### src/rtl/mbgd_phase1_ctrl.sv
// MBGD forward-pass batch sequencer: streams samples through phase1 and emits per-sample h - y.
// Optional batch error accumulator is enabled by defining MBGD_ERR_ACC_EN.
module mbgd_phase1_ctrl #(
    parameter int unsigned DW     = 8,
    parameter int unsigned N      = 8,
    parameter int unsigned BATCH  = 16,
    parameter int unsigned ADDR_W = 4,
    parameter int unsigned LAT    = 4
) (
    input  logic                clk,
    input  logic                reset,
    input  logic                enable,
    input  logic                start,
    input  logic [N*DW-1:0]     teta_in,
    output logic                smp_rd,
    output logic [ADDR_W-1:0]   smp_addr,
    input  logic [N*DW-1:0]     smp_x,
    input  logic [7:0]          smp_y,
    output logic                p1_enable,
    output logic [N*DW-1:0]     p1_x,
    output logic [N*DW-1:0]     p1_teta,
    input  logic [7:0]          p1_h,
    output logic                err_valid,
    output logic [8:0]          err_data,
    output logic [ADDR_W-1:0]   err_idx,
    output logic [ADDR_W+8:0]   err_sum,
    output logic                busy,
    output logic                done
);

    localparam int unsigned DEPTH = LAT + 2;
    localparam int unsigned CNT_W = ADDR_W + 1;

    typedef enum logic [1:0] {StIdle, StIssue, StDrain, StDone} state_e;

    state_e              r_state;
    state_e              w_state_nxt;
    logic [ADDR_W-1:0]   r_rd_cnt;
    logic [CNT_W-1:0]    r_out_cnt;
    logic [N*DW-1:0]     r_p1_x;
    logic [N*DW-1:0]     r_teta;
    logic [DEPTH-1:0]    r_vld;
    logic [ADDR_W-1:0]   r_idx [DEPTH];
    logic [7:0]          r_lbl [1:DEPTH-1];
    logic                r_err_valid;
    logic [8:0]          r_err_data;
    logic [ADDR_W-1:0]   r_err_idx;
    logic                w_start;
    logic                w_issue;
    logic [8:0]          w_err;

    assign w_start = (r_state == StIdle) && start;
    assign w_issue = (r_state == StIssue);
    assign w_err   = {1'b0, p1_h} - {1'b0, r_lbl[DEPTH-1]};

    always_comb begin
        w_state_nxt = r_state;
        unique case (r_state)
            StIdle:  if (start) w_state_nxt = StIssue;
            StIssue: if (r_rd_cnt == ADDR_W'(BATCH - 1)) w_state_nxt = StDrain;
            StDrain: if (r_out_cnt == CNT_W'(BATCH)) w_state_nxt = StDone;
            StDone:  w_state_nxt = StIdle;
            default: w_state_nxt = StIdle;
        endcase
    end

    always_ff @(posedge clk) begin
        if (reset) begin
            r_state <= StIdle;
        end else if (enable) begin
            r_state <= w_state_nxt;
        end
    end

    always_ff @(posedge clk) begin
        if (reset) begin
            r_rd_cnt    <= '0;
            r_out_cnt   <= '0;
            r_p1_x      <= '0;
            r_teta      <= '0;
            r_vld       <= '0;
            r_err_valid <= 1'b0;
            r_err_data  <= '0;
            r_err_idx   <= '0;
            for (int i = 0; i < DEPTH; i++) r_idx[i] <= '0;
            for (int i = 1; i < DEPTH; i++) r_lbl[i] <= '0;
        end else if (enable) begin
            if (w_start) begin
                r_teta    <= teta_in;
                r_rd_cnt  <= '0;
                r_out_cnt <= '0;
            end else begin
                if (w_issue) r_rd_cnt <= r_rd_cnt + 1'b1;
                if (r_vld[DEPTH-1]) r_out_cnt <= r_out_cnt + 1'b1;
            end
            r_p1_x   <= smp_x;
            // Tag line: stage k holds the sample read k+1 enabled cycles ago.
            r_vld    <= {r_vld[DEPTH-2:0], w_issue};
            r_idx[0] <= r_rd_cnt;
            r_lbl[1] <= smp_y;
            for (int i = 1; i < DEPTH; i++) r_idx[i] <= r_idx[i-1];
            for (int i = 2; i < DEPTH; i++) r_lbl[i] <= r_lbl[i-1];
            r_err_valid <= r_vld[DEPTH-1];
            if (r_vld[DEPTH-1]) begin
                r_err_data <= w_err;
                r_err_idx  <= r_idx[DEPTH-1];
            end
        end
    end

`ifdef MBGD_ERR_ACC_EN
    logic [ADDR_W+8:0] r_err_sum;

    always_ff @(posedge clk) begin
        if (reset) begin
            r_err_sum <= '0;
        end else if (enable) begin
            if (w_start) begin
                r_err_sum <= '0;
            end else if (r_err_valid) begin
                r_err_sum <= r_err_sum + {{ADDR_W{r_err_data[8]}}, r_err_data};
            end
        end
    end

    assign err_sum = r_err_sum;
`else
    assign err_sum = '0;
`endif

    assign smp_rd    = w_issue && enable;
    assign smp_addr  = r_rd_cnt;
    assign p1_enable = enable;
    assign p1_x      = r_p1_x;
    assign p1_teta   = r_teta;
    assign err_valid = r_err_valid;
    assign err_data  = r_err_data;
    assign err_idx   = r_err_idx;
    assign busy      = (r_state == StIssue) || (r_state == StDrain);
    assign done      = (r_state == StDone);

endmodule

### config.mk
export PLATFORM = asap7
export DESIGN_NAME = mbgd_phase1_ctrl
export DESIGN_NICKNAME = d
export VERILOG_FILES = /design/src/rtl/mbgd_phase1_ctrl.sv
export SDC_FILE = /design/constraint.sdc
export NUM_CORES = 1
export LEC_CHECK = 0
export BUFFER_PORTS_ARGS = -buffer_cell BUFx2_ASAP7_75t_R
export CORE_MARGIN = 1.5
export CORE_UTILIZATION = 55
export CORNER = BC
export CTS_BUF_LIST = BUFx4_ASAP7_75t_R
export DETAILED_ROUTE_END_ITERATION = 7
export PLACE_DENSITY = 0.89
export SETUP_SLACK_MARGIN = 40.0
export SLEW_MARGIN = 20
export SYNTH_ARGS = -nofsm -noshare
export SYNTH_HDL_FRONTEND = slang
export SYNTH_SLANG_ARGS = --single-unit
### constraint.sdc
# times in ps, capacitances in fF
create_clock -name clk -period 400 [get_ports clk]
set_input_delay 0 -clock clk [delete_from_list [all_inputs] [get_ports clk]]
set_output_delay 0 -clock clk [all_outputs]
set_load 10 [all_outputs]
## Word-level counts from Yosys, hierarchy flattened

Memories as Yosys holds them, arrays and structs flattened. A register that Yosys moved wholly into a read port is not among the register bits.
Index checks and enable logic that the tools add are counted.

- $add $sub $neg: 3
- $mul: 0
- Div/mod/pow operators: 0
- Order comparisons: 0
- Equal/unequal tests: 8
- Shift-type cells: 0
- Mux-type cells: 24
- Bitwise operators: 11
- Reductions and logical operators: 11

Operators by type and width:

| cell | count |
|---|---|
| 2-to-1 mux 8 bit | 5 |
| 2-to-1 mux 4 bit | 8 |
| bitwise OR 1 bit | 11 |
| 2-to-1 mux 5 bit | 2 |
| subtractor 8 x 8 -> 9 bit | 1 |
| case mux 2 bit (4 select lines) | 1 |
| AND reduction 2 bit | 4 |
| 2-to-1 mux 2 bit | 3 |
| adder 5 x 1 -> 5 bit (second input constant) | 1 |
| == test 5 bit (second input constant) | 1 |
| 2-to-1 mux 1 bit | 5 |
| adder 4 x 1 -> 4 bit (second input constant) | 1 |
| == test 2 bit (second input constant) | 2 |
| == test 4 bit (second input constant) | 1 |
| != test 2 bit (second input constant) | 2 |
| AND reduction 4 bit | 1 |
| nonzero test 2 bit | 2 |
| == test 2 x 1 -> 1 bit (second input constant) | 1 |
| logical AND 1 bit | 2 |
| logical NOT 2 bit | 1 |
| != test 2 x 1 -> 1 bit (second input constant) | 1 |
| logical OR 1 bit | 1 |

- Register bits: 155
- Latch bits: 0
- RAM bits: 64
- ROM bits: 0
- Input bits: 148
- Output and inout port bits: 163
- Word-level logic and storage cells: 67
- Memories kept: 2

Memory list:

| name | words | bits a word | rd ports | clocked after memory_dff | wr ports | line | RTL |
|---|---|---|---|---|---|---|---|
| r_lbl | 5 | 8 | 5 | 0 | 5 | 44 | `logic [7:0] r_lbl [1:DEPTH-1];` |
| r_idx | 6 | 4 | 6 | 1 | 6 | 43 | `logic [ADDR_W-1:0] r_idx [DEPTH];` |

## Longest topological paths before layout

Gate-level depths: netlist of run 1.

- Word-level depth: 4
- Gate-level depth with buffers: 7
- Mapped depth without buffers: 7

## Worst setup path before layout of run 1

Ideal clock, no wire load.

- Path type: register to register
- From: reg r_state[1]
- To: reg r_rd_cnt[3] (netlist: smp_addr[3])
- Setup time: 11.2 ps
- Data arrival time: 172.8 ps
- Data required time: 388.8 ps
- Slack: 216.0 ps
- Stages on the path, launching flop included: 8
- Path buffers: 1
- Period minus slack after synthesis: 184.0 ps
- Path through: DFFHQNx1 BUFx3 AND2x2 NAND2x1 INVx1 NAND2x1 AO21x1 AOI21x1

- Longest elaborated chain between the ends: 4
- Elaborated cells between the ends (all ways): 6
- Those cells by class: eq/ne (1); mux (1); reduce/logical (4)

Ends and longest elaborated chain:

| what | line | RTL |
|---|---|---|
| start: declaration | 36 | `state_e r_state;` |
| start signal: assignment | 69 | `r_state <= StIdle;` |
| start signal: assignment | 71 | `r_state <= w_state_nxt;` |
| logical NOT 2 bit | 52 | `assign w_start = (r_state == StIdle) && start;` |
| logical AND 1 bit | 52 |  |
| nonzero test 2 bit (no source line) | -- |  |
| AND reduction 2 bit (no source line) | -- |  |
| end signal: assignment | 93 | `if (w_issue) r_rd_cnt <= r_rd_cnt + 1'b1;` |
| end: declaration | 38 | `logic [ADDR_W-1:0] r_rd_cnt;` |

Several ways; a longest one is shown, not always the timed one.
A chain may end at the register's enable or synchronous reset.

## Final worst setup path of run 1

- From: reg r_state[0]
- To: reg r_teta[51] (netlist: p1_teta[51])

- Longest elaborated chain between the ends: 3

Ends and longest elaborated chain:

| what | line | RTL |
|---|---|---|
| logical NOT 2 bit | 52 |  |
| logical AND 1 bit | 52 |  |
| AND reduction 2 bit (no source line) | -- |  |
| end signal: assignment | 89 | `r_teta <= teta_in;` |
| end: declaration | 41 | `logic [N*DW-1:0] r_teta;` |

Every way passes these cells.

==> out/results.txt, run 1 <==
CP Cell Sequence: INVx3, OR4x2, OR2x2, BUFx2, OA211x2
minimum clock period: 273.3 ps
Worst-path clk slew: 14 ps
period utilisation layout: 0.6833
CTS HTree Levels: 2
Peak Freq: 3658 MHz
fraction of power spent switching nets: 0.3077
#FFs+latches synth: 223
clock skew after layout: 3.444 ps
maximum number of pins on one net before global-route repair: 101
switching pwr: 0.6695 mW
Root Buffer Master: BUFx4
register area share after synthesis: 0.4832
Crit path largest cell delay: 75 ps
synthesized area: 134.6 um2
worst setup path class: reg2reg
first-pass GRT wire length: 5.425 mm
CP Buf/Inv Count: 2
Setup-failing EPs final: 0
Core Region: 240.2 um2
wire per inst: 2.301 um
Worst Setup SP: r_state[0]
die width: 18.64 um
cts hold-fix bufs: 288
Die Area: 347.6 um2
power density cells: 10750 nW/um2
Ys Warns: 3
crit start category: flip-flop
worst skew pair latency: 68 ps
total power: 2.176 mW
Internal: 1.506 mW
wirelength, routed: 4.628 mm
Area growth syn-to-layout: 50.43%
row count: 57
leading area contributor after synthesis: DFFHQNx1
combinational share of power: 0.263
Reg power frac: 0.432
Routed Antenna Nets: 0
worst path arrival time: 338 ps
count of pins over their slew limit: 0
post_cts resized: 0
Synth Instances: 1026
area of placed instances: 153.9 um2
DR WL M3: 2.384 mm
number of vias in the routed layout: 13425
CTS Buffer Depth: 3
Crit path depth: 5
placed cell count: 1366
global-route congestion overflow total: 0
top-count cell post-synth: DFFHQNx1
area of the multi-input gates: 54.27 um2
worst slew pin tran: 215.8 ps
top post-synthesis cells by count: DFFHQNx1 (223), OA211x2 (208), INVx1 (188), NAND2x1 (147), BUFx2 (83)
Top Ports: 311
Starting Density: 0.5604
Max-cap violations: 0
share of cells above drive strength 1: 0.6663
Hold Vio Cnt, Final: 0
Slowest-stage cell, CP: OR4x2
CP Max Fanout: 69
mean post-synth cell area: 0.1312 um2
vias in the first global route: 11004
RSZ-0062 raised after global routing: false
setup bufs post-CTS: 0
worst hold path type: in2reg
Die H: 18.64 um
CP delay by family, top: simple AND/OR/NAND/NOR gates
M2 wire length: 1.317 mm
r2r worst-path depth: 5
Max IR drop VDD: 5346 uV
leakage power: 128.9 nW
CTS tree: done
number of buffers created by CTS: 38
HPWL Detailed: 2.121 mm
outcome: completed
Unique masters post-synth: 35
Hold Startpoint: smp_x[57]
area share of the largest cell type after synthesis: 0.4832
relative slew slack: 0.3256
CP Data Required Time: 465 ps
first drt pass iteration count: 4
total global-route track usage: 0.1192
Detailed Route Iter0 Violations: 429
Synth area leaders: DFFHQNx1 (48%), OA211x2 (18%), NAND2x1 (9.6%)
clock share of power: 0.306
Placer Congestion: 0.5396
Worst Setup End Kind: flip-flop
number of fill cells: 822
clock sink count: 223
ys async rst share: 0
DRC violations left: 0
Port-buffer cells: 297
M4 wire length: 607 um
post-route cell area: 202.5 um2
post-route insts no fill: 2011
predominant post-synthesis flop cell: DFFHQNx1
ANT cells: 0
vias per inst: 6.676
setup TNS: 0 ps
Worst Hold Path Cells: 6
NumNets Final: 2021
Reg area: 65.03 um2
Worst R2R Start: r_state[0]
worst register-to-register path: stages (launching register included):
cell and delay, ps:
DFFHQNx1 59, INVx3 13, OR4x2 75, OR2x2 81, BUFx2 15, OA211x2 27
sequential cells by signal, indices dropped and copies added, names as in the netlist:
| signal | cells |
|---|---|
| r_idx | 24 |
| err_idx | 4 |
| p1_teta | 64 |
| p1_x | 64 |
| r_vld | 6 |
| err_valid | 1 |
| r_out_cnt | 5 |
| r_state | 2 |
| r_lbl | 40 |
| err_data | 9 |
| smp_addr | 4 |
worst paths after layout:
path | slack (ps) | end
worst max register to register | 127 | p1_teta[51]
worst min register to register | 49 | r_idx[2][0]
worst min-delay path | 2 | p1_x[57]
worst max-delay path | 127 | p1_teta[51]
power by group through the flow:
stage	logic, mW	registers [mW]	clock network (mW)
3_3_place_gp	0.417	0.960	0
3_5_place_dp	0.420	0.961	0
2_1_floorplan	0.337	0.957	0
6_report	0.572	0.939	0.665
4_1_cts	0.486	0.936	0.651
5_1_grt	0.583	0.941	0.690
through the flow:
step / hold slack (ps) / utilization / worst slack, ps
finish: 2.416 / 0.8430 / 126.7
global route: -0.6683 / 0.8430 / 128.6
CTS: -32.63 / 0.7543 / 135.7
detailed placement: 22.00 / 0.6407 / 105.0
global placement: 21.42 / 0.6407 / 104.9
floorplan: 10.71 / - / 216.0
cells in the final DEF (no fill, tap or decap), types with 5 or more instances in the layout:
master	instances
AND2x2	9
AO21x1	11
OR3x1	15
XOR2x2	7
BUFx4	57
TIELOx1	13
DFFHQNx1	223
OA211x2	208
INVx1	187
OA21x2	8
NAND2x1	147
BUFx2	877
NOR2x1	7
XNOR2x2	7
AND3x1	7
OR2x2	68
INVx2	8
AOI21x1	5
metal layers:
| metal | GRT usage | vias to the layer above | part of all wire |
|---|---|---|---|
| M6 | 0 | 4 | 0.00022 |
| M2 | 0.2373 | 6865 | 0.28 |
| M1 | - | 5002 | - |
| M7 | 0 | - | 0.0022 |
| M3 | 0.2577 | 1256 | 0.52 |
| M5 | 0.04508 | 4 | 0.067 |
| M4 | 0.03949 | 294 | 0.13 |
cell type report:
type,count,area share
clock buffers,57,0.02873
clock inverters,8,0.002304
inverters,190,0.04155
multi-input cells,523,0.2680
flip-flops and latches,223,0.3212
well taps,114,0.01642
tie cells,13,0.002809
repair buffers,883,0.3190
cell families after synthesis:
group           share of synthesized area
compound gates                     0.2118
xor+xnor                          0.01668
fa+ha+maj                        0.004442
buf+inv                            0.1133
flops                              0.4832
other cells                     0.0003250
simple gates                       0.1703
(Power assumes the default switching activity.)
==> run 2, diff against run 1 <==
Settings changed: CORE_UTILIZATION 55 to 54, PLACE_DENSITY 0.89 to 0.88.
Clock period 400 ps to 290 ps, I/O delays scaled along.
==> run 2 against run 1 <==
Cell count is 0.30% higher. Worst hold slack worse by 1.1 ps. Sequential power increased by 37%. Die area increased by 1.6%. Sequential share of layout area is 0.16 points lower. Clock power increased by 29%. Utilization down 1.9 points. Largest cell class is now non-clock buffers.
==> out/results.txt, run 2 (synthesized netlist as in run 1, its figures left out) <==
outcome: completed
die width: 18.79 um
total global-route track usage: 0.1122
worst path arrival time: 318 ps
maximum number of pins on one net before global-route repair: 156
share of cells above drive strength 1: 0.6670
Placer Congestion: 0.5269
minimum clock period: 259.4 ps
total power: 2.937 mW
power density cells: 14430 nW/um2
cts hold-fix bufs: 288
Slowest-stage cell, CP: BUFx16f
first-pass GRT wire length: 5.202 mm
Starting Density: 0.5451
setup ws final: 30.56 ps
Die Area: 353.0 um2
vias per inst: 6.553
clock skew after layout: 4.237 ps
global-route congestion overflow total: 0
CP Buf/Inv Count: 9
CP delay by family, top: buffers and inverters
Worst-path clk slew: 13 ps
Peak Freq: 3854 MHz
DR WL M3: 2.221 mm
Crit path top cell by count: BUFx2
number of vias in the routed layout: 13217
NumNets Final: 2034
relative slew slack: 0.4988
worst slew pin tran: 160.4 ps
post_cts resized: 0
Root Buffer Master: BUFx4
Hold Vio Cnt, Final: 0
CP Data Required Time: 348 ps
row count: 58
Max IR drop VDD: 7869 uV
Core Region: 246.9 um2
RSZ-0062 raised after global routing: false
number of fill cells: 840
Top Ports: 311
M4 wire length: 580 um
Max-cap violations: 0
Worst Setup End Kind: flip-flop
leakage power: 130.0 nW
CTS tree: done
commonest non-fill, non-tap cell in the layout: BUFx2
count of pins over their slew limit: 0
setup TNS: 0 ps
DP Worst Slack: 76.08 ps
CP Max Fanout: 78
M2 wire length: 1.250 mm
HPWL Detailed: 2.112 mm
worst hold path type: in2reg
setup bufs post-CTS: 0
wire per inst: 2.165 um
Routed Antenna Nets: 0
period utilisation layout: 0.8946
wirelength, routed: 4.366 mm
CP Cell Sequence: BUFx2, BUFx2, BUFx2, BUFx2, INVx4, BUFx6f, BUFx16f, BUFx16f, NAND2x1, OA211x2, BUFx2
CTS Buffer Depth: 3
worst setup path class: in2reg
first drt pass iteration count: 4
worst skew pair latency: 68 ps
ANT cells: 0
vias in the first global route: 10944
area of the multi-input gates: 54.27 um2
DRC violations left: 0
Die H: 18.79 um
Crit path largest cell delay: 43 ps
CTS HTree Levels: 2
Port-buffer cells: 297
Detailed Route Iter0 Violations: 327
Setup-failing EPs final: 0
most frequent cells in the layout: BUFx2 (886), DFFHQNx1 (223), OA211x2 (208)
Area growth syn-to-layout: 51.16%
clock sink count: 223
number of buffers created by CTS: 38
crit start category: primary input
Reg area: 65.03 um2
run 2: area by class of cell:
cell class / count / area share
clock buffers: 54 / 0.02709
clock inverters: 2 / 0.0005733
inverters: 190 / 0.04135
multi-input cells: 523 / 0.2667
flip-flops and latches: 223 / 0.3196
well taps: 116 / 0.01663
tie cells: 13 / 0.002795
repair buffers: 896 / 0.3252
run 2: path summary, 6_finish.rpt:
path,start,endpoint,slack [ps],cells past startpoint
max,enable,p1_x[20],31,11
min,start,r_out_cnt[4],1,6
max reg2reg,r_state[0],p1_teta[45],50,7
min reg2reg,smp_addr[3],smp_addr[3],49,2
run 2: tightest hold or removal path, cell delays in order:
cell	delay, ps
BUFx2	10
BUFx2	14
AND3x1	22
OR4x1	15
AOI21x1	6
BUFx2	13
run 2: per-layer routing:
layer	up-vias	global-route usage
M1	5019	-
M2	6803	0.2279
M3	1116	0.2369
M4	277	0.03834
M5	2	0.04445
M6	0	0
M7	-	0
run 2: stage by stage:
stage               instance area, um2  hold slack (ps)  cells    util
floorplan                        135.1            10.71   1038       -
global placement                 154.2            20.59   1370  0.6246
detailed placement               154.2            20.99   1370  0.6246
CTS                              180.9           -33.26   1714  0.7325
global route                     203.4           -1.581   2017  0.8239
finish                           203.4            1.303   2017  0.8239
run 2: power breakdown:
group	internal [mW]	leakage [nW]	switching (mW)
clock	0.441	4.17	0.416
combinational	0.361	89.8	0.424
sequential	1.25	36.0	0.0479
total	2.05	130	0.888
==> run 3, diff against run 2 <==
Settings changed: CTS_CLUSTER_DIAMETER set to 8, RECOVER_POWER set to 50.
==> run 3 against run 2 <==
Worst hold slack got worse by 0.14 ps. Via count about the same. Register-to-register slack lost 4 ps. Critical path type unchanged. Largest power group unchanged. Fmax grew 1.8%.
==> out/results.txt, run 3 (synthesized netlist as in run 1, its figures left out) <==
outcome: completed
crit start category: primary input
Crit path largest cell delay: 76 ps
leakage power: 129.9 nW
row count: 58
die width: 18.79 um
number of fill cells: 845
Hold Startpoint: start
M4 wire length: 565 um
worst setup path class: in2reg
worst slew pin tran: 215.6 ps
Worst Hold Path Cells: 6
Worst Setup End Kind: flip-flop
WHS Endpoint: r_out_cnt[4]
CTS HTree Levels: 2
Routed Antenna Nets: 0
Die H: 18.79 um
commonest non-fill, non-tap cell in the layout: BUFx2
RSZ-0062 raised after global routing: false
vias per inst: 6.554
CP Buf/Inv Count: 7
Hold Vio Cnt, Final: 0
Core Region: 246.9 um2
period utilisation layout: 0.8784
count of pins over their slew limit: 0
worst skew pair latency: 68 ps
first-pass GRT wire length: 5.202 mm
minimum clock period: 254.7 ps
Placer Congestion: 0.5269
HPWL Detailed: 2.112 mm
M2 wire length: 1.267 mm
post-layout util: 0.8234
Detailed Route Iter0 Violations: 354
NumNets Final: 2034
vias in the first global route: 10944
DRC violations left: 0
Starting Density: 0.5451
Worst-path clk slew: 13 ps
power density cells: 14460 nW/um2
total global-route track usage: 0.1122
Worst R2R Start: r_state[0]
CP Max Fanout: 66
Port-buffer cells: 297
clock skew after layout: 4.008 ps
Area growth syn-to-layout: 51.07%
Peak Freq: 3926 MHz
relative slew slack: 0.3263
setup TNS: 0 ps
global-route congestion overflow total: 0
share of cells above drive strength 1: 0.6665
DR WL M3: 2.235 mm
wire per inst: 2.169 um
Max IR drop VDD: 7477 uV
CTS tree: done
wirelength, routed: 4.374 mm
Slowest-stage cell, CP: BUFx2
CP delay by family, top: buffers and inverters
post_cts resized: 0
Setup-failing EPs final: 0
number of buffers created by CTS: 38
CTS Buffer Depth: 3
Root Buffer Master: BUFx4
Top Ports: 311
first drt pass iteration count: 4
CP Cell Sequence: BUFx2, BUFx2, BUFx2, BUFx2, INVx1, BUFx2, OA211x2, BUFx2
most frequent cells in the layout: BUFx2 (889), DFFHQNx1 (223), OA211x2 (208)
CP Data Required Time: 352 ps
R2R Path End: p1_teta[45]
total power: 2.939 mW
r2r worst-path depth: 7
maximum number of pins on one net before global-route repair: 156
worst path arrival time: 317 ps
Worst R2R Setup Slack: 47 ps
Crit path top cell by count: BUFx2
Max-cap violations: 0
worst hold path type: in2reg
number of vias in the routed layout: 13220
ANT cells: 0
clock sink count: 223
Die Area: 353.0 um2
run 3: cell count changes in the layout (fill, tap and decap cells not counted):
cell | before | now
BUFx2 | 886 | 889
BUFx3 | 4 | 2
BUFx6f | 4 | 3
INVx1 | 187 | 188
INVx3 | 2 | 1
run 3: layout make-up:
class	count	area, um2	share of cell area
Tap cell	116	3.383	0.01664
Sequential cell	223	65.03	0.3198
Tie cell	13	0.5686	0.002797
Inverter	190	8.384	0.04123
Clock buffer	54	5.511	0.02711
Multi-Input combinational cell	523	54.27	0.2669
Timing Repair Buffer	896	66.06	0.3249
Clock inverter	2	0.1166	0.0005737
run 3: worst max path at each step:
| stage | slack (ps) | end | depth (start not counted) | from |
|---|---|---|---|---|
| final | 35 | p1_x[19] | 8 | reset |
| after global routing | 36 | p1_x[5] | 8 | reset |
| after CTS | 56 | p1_teta[42] | 7 | r_state[0] |
| after detailed placement | 76 | p1_teta[60] | 5 | r_state[0] |
| after global placement | 78 | p1_teta[60] | 5 | r_state[0] |
| after floorplan | 106 | smp_addr[3] | 7 | r_state[1] |
run 3: through the flow:
stage               worst slack, ps  area, um2  hold WS [ps]  cells
CTS                           56.09      180.9        -33.26   1714
global placement              77.76      154.2         20.59   1370
detailed placement            76.08      154.2         20.99   1370
finish                        35.27      203.3         1.166   2017
global route                  35.67      203.3        -1.581   2017
floorplan                     106.0      135.1         10.71   1038
run 3: layer usage:
metal | vias to the layer above | share of wire | GRT usage
M7 | - | 0 | 0
M6 | 0 | 0 | 0
M5 | 2 | 0.070 | 0.04445
M4 | 257 | 0.13 | 0.03834
M3 | 1121 | 0.51 | 0.2369
M2 | 6821 | 0.29 | 0.2279
M1 | 5019 | - | -
run 3: worst reg2reg max path: cells and delay by family (launching register included):
kind | cells | stage delay [ps]
and+or+nand+nor | 2 | 82
AOI/OAI and AO/OA | 1 | 25
buffers and inverters | 4 | 76
DFF | 1 | 58
run 3: what timing repair did:
item                                   in CTS  in global routing
hold buffers                              288                301
setup buffers                               0                  0
endpoints found under the hold margin     153                134
run 3: where the power goes:
group	internal, mW	switching (mW)
registers	1.25	0.0479
logic	0.363	0.424
clock network	0.441	0.416
total	2.05	0.889
